===== src/rtl/c16_irq_pkg.sv =====
// Shared definitions for the c16 interrupt controller: register map and FSM states.
package c16_irq_pkg;

    localparam logic [1:0] IRQ_MASK   = 2'd0;
    localparam logic [1:0] IRQ_PEND   = 2'd1;
    localparam logic [1:0] IRQ_RELOAD = 2'd2;
    localparam logic [1:0] IRQ_STATUS = 2'd3;

    typedef enum logic [1:0] {
        IDLE   = 2'd0,
        REQ    = 2'd1,
        ACTIVE = 2'd2
    } irq_state_t;

    function automatic logic [15:0] status_word(input irq_state_t st, input logic [3:0] id);
        return {st, 10'b0, id};
    endfunction

endpackage


===== src/rtl/c16_irq_timer.sv =====
// Interval timer: emits a one-cycle tick every RELOAD cycles; RELOAD of zero disables it.
module c16_irq_timer
    import c16_irq_pkg::*;
#(
    parameter int TIMER_W = 16
) (
    input  logic               clk,
    input  logic               reset,
    input  logic               load,
    input  logic [TIMER_W-1:0] load_val,
    output logic [TIMER_W-1:0] reload,
    output logic               tick
);

    logic [TIMER_W-1:0] counter;

    assign tick = (reload != '0) && (counter == TIMER_W'(1));

    always_ff @(posedge clk or posedge reset) begin
        if (reset) begin
            reload  <= '0;
            counter <= '0;
        end else if (load) begin
            reload  <= load_val;
            counter <= load_val;
        end else if (reload != '0) begin
            counter <= tick ? reload : counter - TIMER_W'(1);
        end
    end

endmodule


===== src/rtl/c16_irq_ctrl.sv =====
// c16 interrupt controller: edge capture, mask, fixed priority and ack/done handshake.
// Optional interval timer on source 0 is built when C16_IRQ_TIMER_EN is defined.
module c16_irq_ctrl
    import c16_irq_pkg::*;
#(
    parameter int NUM_SRC = 4,
    parameter int TIMER_W = 16
) (
    input  logic               clk,
    input  logic               reset,
    input  logic [NUM_SRC-1:0] src_in,
    input  logic               cfg_wen,
    input  logic [1:0]         cfg_addr,
    input  logic [15:0]        cfg_wdata,
    output logic [15:0]        cfg_rdata,
    input  logic               int_ack,
    input  logic               int_done,
    output logic               int_trig,
    output logic [3:0]         int_id
);

    irq_state_t         state;
    irq_state_t         state_next;
    logic [NUM_SRC-1:0] src_q;
    logic [NUM_SRC-1:0] mask;
    logic [NUM_SRC-1:0] pend;
    logic [NUM_SRC-1:0] src_edge;
    logic [NUM_SRC-1:0] masked;
    logic [NUM_SRC-1:0] timer_set;
    logic [NUM_SRC-1:0] set_bits;
    logic [NUM_SRC-1:0] clr_bits;
    logic [NUM_SRC-1:0] ack_clr;
    logic [15:0]        reload_rd;
    logic [3:0]         winner;
    logic [3:0]         id_next;
    logic               trig_next;
    logic               ack_take;
    logic               req;
    logic               mask_wen;
    logic               pend_wen;
    logic               unused_wdata;

    assign unused_wdata = ^cfg_wdata;

    assign mask_wen = cfg_wen && (cfg_addr == IRQ_MASK);
    assign pend_wen = cfg_wen && (cfg_addr == IRQ_PEND);

`ifdef C16_IRQ_TIMER_EN
    logic [TIMER_W-1:0] reload;
    logic               tick;

    c16_irq_timer #(
        .TIMER_W(TIMER_W)
    ) u_timer (
        .clk      (clk),
        .reset    (reset),
        .load     (cfg_wen && (cfg_addr == IRQ_RELOAD)),
        .load_val (cfg_wdata[TIMER_W-1:0]),
        .reload   (reload),
        .tick     (tick)
    );

    assign timer_set = NUM_SRC'(tick);
    assign reload_rd = 16'(reload);
`else
    assign timer_set = '0;
    assign reload_rd = '0;
`endif

    assign src_edge = src_in & ~src_q;
    assign masked   = pend & mask;
    assign req      = |masked;

    always_comb begin
        winner = 4'd0;
        for (int i = NUM_SRC - 1; i >= 0; i--) begin
            if (masked[i]) winner = 4'(i);
        end
    end

    // New events win over a W1C write or an ack clear landing on the same bit.
    assign ack_clr  = ack_take ? (NUM_SRC'(1) << int_id) : '0;
    assign clr_bits = (pend_wen ? cfg_wdata[NUM_SRC-1:0] : '0) | ack_clr;
    assign set_bits = src_edge | timer_set;

    always_ff @(posedge clk or posedge reset) begin
        if (reset) begin
            src_q <= '0;
            mask  <= '0;
            pend  <= '0;
        end else begin
            src_q <= src_in;
            pend  <= (pend & ~clr_bits) | set_bits;
            if (mask_wen) mask <= cfg_wdata[NUM_SRC-1:0];
        end
    end

    always_ff @(posedge clk or posedge reset) begin
        if (reset) begin
            state    <= IDLE;
            int_trig <= 1'b0;
            int_id   <= 4'd0;
        end else begin
            state    <= state_next;
            int_trig <= trig_next;
            int_id   <= id_next;
        end
    end

    always_comb begin
        state_next = state;
        case (state)
            IDLE:    if (req) state_next = REQ;
            REQ: begin
                if (int_ack)  state_next = ACTIVE;
                else if (!req) state_next = IDLE;
            end
            ACTIVE:  if (int_done) state_next = IDLE;
            default: state_next = IDLE;
        endcase
    end

    // While requesting, the id tracks the current winner so a higher source can preempt.
    always_comb begin
        trig_next = int_trig;
        id_next   = int_id;
        ack_take  = 1'b0;
        case (state)
            IDLE: begin
                if (req) begin
                    trig_next = 1'b1;
                    id_next   = winner;
                end
            end
            REQ: begin
                if (int_ack) begin
                    trig_next = 1'b0;
                    ack_take  = 1'b1;
                end else if (!req) begin
                    trig_next = 1'b0;
                end else begin
                    id_next = winner;
                end
            end
            ACTIVE:  trig_next = 1'b0;
            default: trig_next = 1'b0;
        endcase
    end

    always_comb begin
        cfg_rdata = 16'h0000;
        case (cfg_addr)
            IRQ_MASK:   cfg_rdata = 16'(mask);
            IRQ_PEND:   cfg_rdata = 16'(pend);
            IRQ_RELOAD: cfg_rdata = reload_rd;
            IRQ_STATUS: cfg_rdata = status_word(state, int_id);
            default:    cfg_rdata = 16'h0000;
        endcase
    end

endmodule

===== config.mk =====
export PLATFORM = ihp-sg13g2
export DESIGN_NAME = c16_irq_ctrl
export DESIGN_NICKNAME = d
export VERILOG_FILES = /design/src/rtl/c16_irq_pkg.sv /design/src/rtl/c16_irq_timer.sv /design/src/rtl/c16_irq_ctrl.sv
export SDC_FILE = /design/constraint.sdc
export NUM_CORES = 1
export LEC_CHECK = 0
export ABC_CLOCK_PERIOD_IN_PS = 900
export BUFFER_PORTS_ARGS = -buffer_cell sg13g2_buf_2
export CAP_MARGIN = 20
export CORE_MARGIN = 35
export CORE_UTILIZATION = 40
export DETAILED_ROUTE_END_ITERATION = 8
export MAX_ROUTING_LAYER = Metal4
export PLACE_DENSITY_LB_ADDON = 0.25
export SETUP_SLACK_MARGIN = 0.3
export SYNTH_ARGS = -nofsm -noshare
export SYNTH_HDL_FRONTEND = slang
export SYNTH_SLANG_ARGS = --single-unit
export TNS_END_PERCENT = 30

===== constraint.sdc =====
create_clock -name clk -period 0.9 [get_ports clk]
set_input_delay 0.09 -clock clk [delete_from_list [all_inputs] [get_ports clk]]
set_output_delay 0.09 -clock clk [all_outputs]
set_load 0.02 [all_outputs]

==> flow_summary_export.csv, run 1 <==
group,metric,value,unit
die,dieArea,17600,sq um
drt,drt-total-wl,3.95,mm
sta,slew_headroom,0.927,
drt,routedWlPerCell,26.4,um
drt,dr_wl_metal3,1.85,mm
clocking,htree_levels,2,
synthesis,netlist_area,1570,sq um
drt,drc_errors,0,
drt,wl_metal2,2.06,mm
setup_path,crit_chain,"mux2_1 -> a22oi_1 -> inv_1 -> buf_8",
cells_and_area,stdcell_count,150,
die,die_x,133,um
die,die_y,133,um
setup_path,path_buf_inv,2,
clocking,cts_tree,"done",
clocking,clockBufferDepth,2,
grt,grt_pass1_wl,5.49,mm
die,core,3540,sq um
placement,dp_hpwl,2.92,mm
pwr,powerDensity,1180,nW/um^2
pwr,pwr-share-clk,0.119,
setup_path,cp_slowest_cell,"dfrbpq_2",
synthesis,synth-seq-cells,17,
synthesis,syn_inst,99,
synthesis,synth.area.mux_share,0.0358,
pwr,switchingPower,0.687,mW
die,start_util,0.445,
synthesis,synth_area_leader_cell,"dfrbpq_1",
cells_and_area,antenna_cells,0,
drt,via_per_inst,5.15,
synthesis,synthFlopType,"dfrbpq_1",
drt,via_count,773,
setup_path,r2r_end,"int_trig$_DFFE_PP0P_",
grt,grt_pass1_vias,813,
sta,drv_fanout,0,
sta,slew_violations,0,
sta,fin_crit_sh,0.920,
drt,drt_iter0_drc,12,
setup_path,reg2reg_slack,0.11,ns
synthesis,synthSimpleGateAreaFrac,0.176,
sta,setup-violations-final,0,
die,design.portCount,48,
clocking,clockRootBuffer,"buf_2",
sta,rsz0062_at_grt,"true",
pwr,power_frac_comb,0.314,
setup_path,worstPathRequired,0.81,ns
die,num_rows,15,
synthesis,synth_area_per_cell,15.9,sq um
setup_path,reg2reg_depth,5,
cells_and_area,area_delta_synth_final,33.7,%
setup_path,cp_top_family,"flip-flops",
clocking,cts_buffers,5,
sta,finClkSkew,0.00444,ns
drt,dr.pass1.iters,4,
placement,io_buffers,23,
placement,place.gp.congestion,0.648,
sta,layout_min_cycle_time,0.828,ns
grt,grt_usage,0.0415,
pwr,p_leak,102,nW
pwr,peakVddDrop,24200,uV
sta,final.setup.tns,0,ns
placement,dp_cells,123,
synthesis,ys_types,19,
sta,fmax,1210,MHz
setup_path,worstPathArrival,0.74,ns
setup_path,start_kind,"flip-flop",
sta,tightest_slew,0.182,ns
synthesis,yosysSeqAreaShare,0.529,
pwr,p_seq_frac,0.567,
setup_path,setup.worst_path.end,"cfg_rdata[0]",
setup_path,cp-startpoint,"pend[0]$_DFF_PP0_",
pwr,sw_frac_of_total,0.278,
run_status,status,"completed",
clocking,clock_sinks,17,
setup_path,path_depth,4,
job,maxCapViolCount,0,
setup_path,crit-reg2reg-launch,"mask[1]$_DFFE_PP0P_",
synthesis,yosys-top-cells-area,"dfrbpq_1 (53%), o21ai_1 (8.1%), buf_1 (5.5%), nand2_1 (4.2%), a22oi_1 (4.1%)",
cells_and_area,drive_above_1_share,0.327,
cells_and_area,nNetsFinal,176,
die,nWellTaps,0,
setup_path,cp_max_fo,4,
sta,hold_viol,0,
setup_path,cp-end-kind,"primary output",
synthesis,synth_comb_area_leader,"simple AND/OR/NAND/NOR gates",
pwr,p_int,1.79,mW
drt,wl_metal4,48,um
synthesis,synthXorXnorAreaFrac,0,
min_path,hp-class,"input pin to flip-flop",
setup_path,crit_type,"flip-flop to primary output",
drt,ant_nets,0,
synthesis,synth_warnings,1,
clocking,clock_latency,0.19,ns
grt,antenna_found_initial,0,
setup_path,slowest_delay,0.21,ns
synthesis,synth.top_cell.area_share,0.529,
drt,top_layer,"Metal4",
clocking,clk_pin_slew_worst_paths,0.05,ns
grt,overflow,0,
synthesis,synth_compound_area_frac,0.145,
grt,grt_max_degree,9,
[how the worst min path moves through the flow]
stage,cells after the start,endpoint,from,slack [ns]
6_report,2,state[1]$_DFFE_PP0P_,int_done,0.05
3_5_place_dp,1,src_q[0]$_DFF_PP0_,src_in[0],0.19
4_1_cts,2,state[1]$_DFFE_PP0P_,int_done,0.04
5_1_grt,2,state[1]$_DFFE_PP0P_,int_done,0.03
2_1_floorplan,0,src_q[0]$_DFF_PP0_,src_in[0],0.12
3_3_place_gp,1,src_q[0]$_DFF_PP0_,src_in[0],0.19
[repair_timing]
action | in CTS | in global routing
setup buffers | 14 | 1
hold buffers | 4 | 0
endpoints found under the hold margin | 4 | 0
gates resized for setup | 9 | 3
setup endpoints to repair | 18 | 18
pin swaps | 6 | 3
cloned | 0 | 0
[per-layer routing]
| layer | vias to the layer above | track usage |
|---|---|---|
| Metal1 | 419 | - |
| Metal2 | 342 | 0.0711 |
| Metal3 | 12 | 0.0510 |
| Metal4 | 0 | 0 |
| Metal5 | - | - |
[metrics by stage]
stage	instance area [sq um]	power (mW)	util	hold WS (ns)	worst slack (ns)
after floorplan	1660	1.78	-	0.122	0.201
after global placement	1790	1.96	0.505	0.190	0.132
after detailed placement	1790	1.97	0.505	0.190	0.127
after CTS	2070	2.42	0.586	0.0382	0.0708
after global routing	2100	2.59	0.594	0.0254	0.0189
final	2100	2.47	0.594	0.0472	0.0722
[synthesized netlist by cell type, types with 2 or more instances]
library cell / count
mux2_1: 2
nand2_1: 9
a22oi_1: 6
and3_1: 2
inv_1: 11
a21oi_1: 4
buf_1: 12
dfrbpq_1: 17
nor3_1: 4
o21ai_1: 14
nand3b_1: 3
nand2_2: 2
nand2b_1: 7
[placed cells by master (no fill, tap or decap), types with 2 or more instances in the layout]
cell type,synthesis,final
buf_2,0,26
buf_1,12,16
inv_1,11,14
o21ai_1,14,14
tielo,1,12
dfrbpq_2,0,12
nand2_1,9,9
nand2b_1,7,7
a22oi_1,6,6
dfrbpq_1,17,5
dlygate4sd3_1,0,4
a21oi_1,4,3
nand3b_1,3,3
buf_8,1,3
nand2_2,2,2
and3_1,2,2
nor3_2,0,2
nor3_1,4,2
mux2_1,2,2
[registers in the layout, indices dropped and copies added (netlist names)]
| register | cells |
|---|---|
| int_id | 2 |
| int_trig | 1 |
| mask | 4 |
| pend | 4 |
| src_q | 4 |
| state | 2 |
[power by group through the flow]
stage                     Combinational [mW]  Clock (mW)  Sequential [mW]
after floorplan                        0.354           0             1.43
after global placement                 0.535           0             1.43
after detailed placement               0.545           0             1.43
after CTS                              0.733       0.298             1.39
after global routing                   0.847       0.326             1.41
final                                  0.775       0.294             1.40
[layout make-up]
class	count	area, sq um
multi-input combinational	57	582
timing repair buffer	45	457
inverter	11	59.9
fill	195	1440
tie	12	87.1
clock buffer	5	45.4
sequential	17	855
clock inverter	3	16.3
[cell families (layout without fill, tap and decap cells)]
logic type             count (synthesis)  in the layout
AO/OA/AOI/OAI                         24             24
other                                  1             12
buffers and inverters                 24             64
AND/OR/NAND/NOR                       30             30
multiplexers                           3              3
flip-flops                            17             17
Note: power is estimated with default switching activity, not from simulation.
==> inputs of run 2 (changes only) <==
ABC_CLOCK_PERIOD_IN_PS = 800   (was 900)
CORE_MARGIN = 25   (was 35)
clock period = 0.8 ns   (was 0.9 ns; I/O delays follow)
==> flow_summary_export.csv, run 2 (synthesis results as in run 1) <==
group,metric,value,unit
die,die_y,113,um
sta,hold_viol,0,
placement,place.gp.congestion,0.641,
grt,grt_max_degree,9,
run_status,violations,"setup timing",
pwr,powerDensity,1310,nW/um^2
drt,dr.pass1.iters,3,
placement,io_buffers,23,
clocking,htree_levels,2,
drt,routedWlPerCell,23.2,um
min_path,hold_start,"int_done",
setup_path,worstPathArrival,0.78,ns
drt,dr_wl_metal3,1.83,mm
drt,wl_metal2,1.85,mm
setup_path,crit-reg2reg-launch,"pend[1]$_DFF_PP0_",
clocking,clockRootBuffer,"buf_2",
sta,slew_headroom,0.923,
sta,slew_violations,0,
drt,wl_metal4,28,um
sta,fmax,1160,MHz
clocking,ctsHoldBuffers,4,
cells_and_area,final_common_cell,"buf_2",
job,maxCapViolCount,0,
clocking,clockBufferDepth,2,
setup_path,cp_max_fo,2,
die,nWellTaps,0,
grt,grt_pass1_vias,876,
die,design.portCount,48,
grt,overflow,0,
sta,tightest_slew,0.193,ns
clocking,clk_pin_slew_worst_paths,0.05,ns
grt,antenna_found_initial,0,
pwr,p_leak,108,nW
cells_and_area,fill_cells,204,
die,die_x,113,um
drt,drc_errors,0,
cells_and_area,area_delta_synth_final,47.8,%
setup_path,reg2reg_depth,5,
sta,finClkSkew,0.00561,ns
placement,dp_hpwl,2.72,mm
placement,dp_cells,132,
clocking,cts_tree,"done",
drt,via_per_inst,5.17,
cells_and_area,nNetsFinal,186,
drt,via_count,827,
die,num_rows,16,
run_status,status,"complete, but fails checks",
cells_and_area,final_cell_mix,"buf_2 (27), buf_1 (17), o21ai_1 (14)",
sta,fin_crit_sh,1.08,
setup_path,cp-end-kind,"primary output",
setup_path,reg2reg_slack,-0.03,ns
setup_path,start_kind,"flip-flop",
min_path,hp-class,"input pin to flip-flop",
cells_and_area,largestRegisters,"mask x4, pend x4, src_q x4",
setup_path,r2r_end,"int_id[0]$_DFFE_PP0P_",
sta,final.setup.worst_slack,-0.0624,ns
grt,grt_usage,0.0604,
die,dieArea,12700,sq um
sta,rsz0062_at_grt,"true",
drt,drt_iter0_drc,45,
sta,setup-violations-final,4,
cells_and_area,fin_area,2320,sq um
sta,drv_fanout,0,
min_path,hold_depth,2,
pwr,fin_total_pwr,3.05,mW
clocking,clock_sinks,17,
setup_path,worstPathRequired,0.72,ns
drt,drt-total-wl,3.71,mm
cells_and_area,drive_above_1_share,0.388,
pwr,peakVddDrop,7270,uV
clocking,clock_latency,0.19,ns
die,start_util,0.420,
cells_and_area,antenna_cells,0,
grt,grt_pass1_wl,5.75,mm
drt,ant_nets,0,
min_path,hold_path_end,"state[1]$_DFFE_PP0P_",
sta,layout_min_cycle_time,0.862,ns
setup_path,crit_type,"flip-flop to primary output",
cells_and_area,stdcell_count,160,
die,core,3740,sq um
placement,dpl_cell_area,1880,sq um
clocking,cts_buffers,5,
[run 2: worst max path at each step]
stage          slack, ns  cells past startpoint                 from               endpoint
2_1_floorplan       0.10                      4  mask[3]$_DFFE_PP0P_  int_id[0]$_DFFE_PP0P_
6_report           -0.06                      5    pend[0]$_DFF_PP0_           cfg_rdata[0]
3_3_place_gp        0.03                      4    pend[3]$_DFF_PP0_  int_id[0]$_DFFE_PP0P_
4_1_cts            -0.06                      5    pend[0]$_DFF_PP0_           cfg_rdata[0]
3_5_place_dp        0.02                      4    pend[3]$_DFF_PP0_  int_id[0]$_DFFE_PP0P_
5_1_grt            -0.16                      5    pend[0]$_DFF_PP0_           cfg_rdata[0]
[run 2: metal layers]
layer	share of wire	global-route usage
Metal4	0.0076	0.000759
Metal2	0.50	0.106
Metal3	0.49	0.0710
Metal5	0	-
[run 2: per-stage QoR]
stage,util,setup TNS [ns],worst slack [ns],hold slack (ns)
2_1_floorplan,-,0,0.101,0.112
3_3_place_gp,0.501,0,0.0274,0.179
3_5_place_dp,0.501,0,0.0211,0.180
4_1_cts,0.605,-0.0995,-0.0622,0.0248
5_1_grt,0.621,-0.505,-0.156,-0.000705
6_report,0.621,-0.113,-0.0624,0.0205
[run 2: repair_timing]
action	4_1_cts	5_1_grt
gates resized for setup	21	6
endpoints found under the setup margin	22	22
setup buffers	14	2
pin swaps	13	13
hold endpoints to repair	4	1
[run 2: report_power, final]
part / switching [mW] / internal (mW) / total (mW)
registers: 0.128 / 1.46 / 1.59
clock network: 0.195 / 0.135 / 0.330
logic: 0.497 / 0.634 / 1.13
total: 0.820 / 2.23 / 3.05
[run 2: cell type report]
type                    count  area [sq um]  area share
clock inverters             3          16.3     0.00703
inverters                  11          63.5      0.0273
clock buffers               5          45.4      0.0195
multi-input cells          57           599       0.258
tie cells                  12          87.1      0.0375
flip-flops and latches     17           851       0.366
repair buffers             55           662       0.285
[run 2: critical path, stage by stage, from the launching register on]
cell,delay (ns)
dfrbpq_1,0.19
buf_2,0.08
mux2_1,0.11
a22oi_1,0.09
inv_2,0.05
buf_8,0.08
==> inputs of run 3 (changes only) <==
SKIP_LAST_GASP = 1   (was not set)
==> flow_summary_export.csv, run 3 (synthesis results as in run 1) <==
group,metric,value,unit
run_status,status,"complete, but fails checks",
run_status,violations,"setup timing",
min_path,hp-class,"input pin to flip-flop",
cells_and_area,largestRegisters,"mask x4, pend x4, src_q x4",
sta,fmax,1160,MHz
drt,ant_nets,0,
die,die_x,113,um
grt,grt_pass1_wl,5.76,mm
setup_path,crit_type,"flip-flop to primary output",
pwr,sw_frac_of_total,0.270,
setup_path,start_kind,"flip-flop",
sta,tightest_slew,0.209,ns
setup_path,crit_chain,"buf_2 -> mux2_1 -> a22oi_1 -> inv_2 -> buf_8",
drt,routedWlPerCell,23.5,um
sta,drv_fanout,0,
placement,dp_hpwl,2.72,mm
die,dieArea,12700,sq um
die,core,3740,sq um
drt,dr.pass1.iters,4,
setup_path,cp_slowest_cell,"dfrbpq_1",
placement,dp_slack,0.0211,ns
sta,layout_min_cycle_time,0.866,ns
pwr,fin_total_pwr,2.90,mW
sta,final.setup.worst_slack,-0.0656,ns
clocking,clk_pin_slew_worst_paths,0.05,ns
drt,drc_errors,0,
clocking,cts_tree,"done",
placement,io_buffers,23,
cells_and_area,antenna_cells,0,
clocking,clockBufferDepth,2,
sta,slew_violations,0,
die,num_rows,16,
die,die_y,113,um
sta,final.setup.tns,-0.116,ns
setup_path,reg2reg_slack,-0.02,ns
pwr,pwr-share-clk,0.112,
drt,via_count,806,
placement,place.gp.congestion,0.641,
sta,hold_viol,0,
cells_and_area,final_cell_mix,"buf_2 (27), buf_1 (19), o21ai_1 (14)",
clocking,clockRootBuffer,"buf_2",
cells_and_area,drive_above_1_share,0.335,
setup_path,worstPathArrival,0.79,ns
setup_path,slowest_delay,0.19,ns
setup_path,worstPathRequired,0.72,ns
cells_and_area,final_common_cell,"buf_2",
die,design.portCount,48,
pwr,peakVddDrop,8370,uV
cells_and_area,fin_area,2230,sq um
sta,fin_crit_sh,1.08,
setup_path,cp_max_fo,2,
pwr,p_leak,109,nW
cells_and_area,nNetsFinal,184,
setup_path,cp_top_family,"buffers and inverters",
sta,rsz0062_at_grt,"true",
grt,antenna_found_initial,0,
setup_path,path_buf_inv,3,
pwr,powerDensity,1300,nW/um^2
drt,drt-total-wl,3.71,mm
clocking,htree_levels,2,
grt,grt_max_degree,9,
clocking,cts_buffers,5,
cells_and_area,area_delta_synth_final,41.9,%
grt,overflow,0,
pwr,switchingPower,0.783,mW
cells_and_area,stdcell_count,158,
grt,grt_pass1_vias,866,
sta,setup-violations-final,4,
job,maxCapViolCount,0,
pwr,p_seq_frac,0.543,
setup_path,cp-end-kind,"primary output",
placement,dp_cells,132,
clocking,clock_sinks,17,
drt,via_per_inst,5.10,
drt,drt_iter0_drc,57,
sta,finClkSkew,0.00523,ns
pwr,p_int,2.12,mW
die,start_util,0.420,
clocking,clock_latency,0.19,ns
pwr,power_frac_comb,0.345,
placement,dpl_cell_area,1880,sq um
die,nWellTaps,0,
grt,grt_usage,0.0605,
sta,slew_headroom,0.916,
-- run 3: changes by cell type in the layout (fill, tap and decap cells not counted), sizes merged --
| cell | before | now |
|---|---|---|
| buf | 56 | 54 |
-- run 3: power by group through the flow --
stage          Combinational, mW  Sequential [mW]  Clock (mW)
4_1_cts                    0.966             1.56       0.335
3_5_place_dp               0.709             1.59           0
2_1_floorplan              0.406             1.61           0
5_1_grt                     1.10             1.59       0.376
3_3_place_gp               0.696             1.58           0
6_report                    1.00             1.57       0.325
-- run 3: layout make-up --
type	instances	area, sq um
clock buffers	5	45.4
clock inverters	3	16.3
fillers	219	1510
inverters	11	63.5
multi-input cells	57	581
flip-flops and latches	17	847
tie cells	12	87.1
repair buffers	53	591
-- run 3: metal layers --
metal,track usage,routed length [um]
Metal2,0.109,1910
Metal3,0.0699,1770
Metal4,0,34
Metal5,-,0
-- run 3: metrics by stage --
| step | hold slack, ns | util |
|---|---|---|
| final | 0.0299 | 0.596 |
| after global routing | 0.00681 | 0.596 |
| after CTS | 0.0248 | 0.589 |
| after detailed placement | 0.180 | 0.501 |
| after global placement | 0.179 | 0.501 |
| after floorplan | 0.112 | - |
-- run 3: path summary, 6_finish.rpt --
kind / depth (start not counted) / to / start
worst max-delay path: 5 / cfg_rdata[0] / pend[0]$_DFF_PP0_
worst min-delay path: 2 / state[1]$_DFFE_PP0P_ / int_done
worst max register to register: 5 / int_id[0]$_DFFE_PP0P_ / pend[1]$_DFF_PP0_
worst min register to register: 2 / pend[0]$_DFF_PP0_ / src_q[0]$_DFF_PP0_
max in group asynchronous: 3 / pend[0]$_DFF_PP0_ / reset
min in group asynchronous: 2 / src_q[1]$_DFF_PP0_ / reset
-- run 3: timing repair --
action,CTS,global route
endpoints found under the setup margin,22,22
endpoints found under the hold margin,4,0
resized for setup,12,4
hold buffers,4,0
pin swaps,6,4
setup buffers,14,0
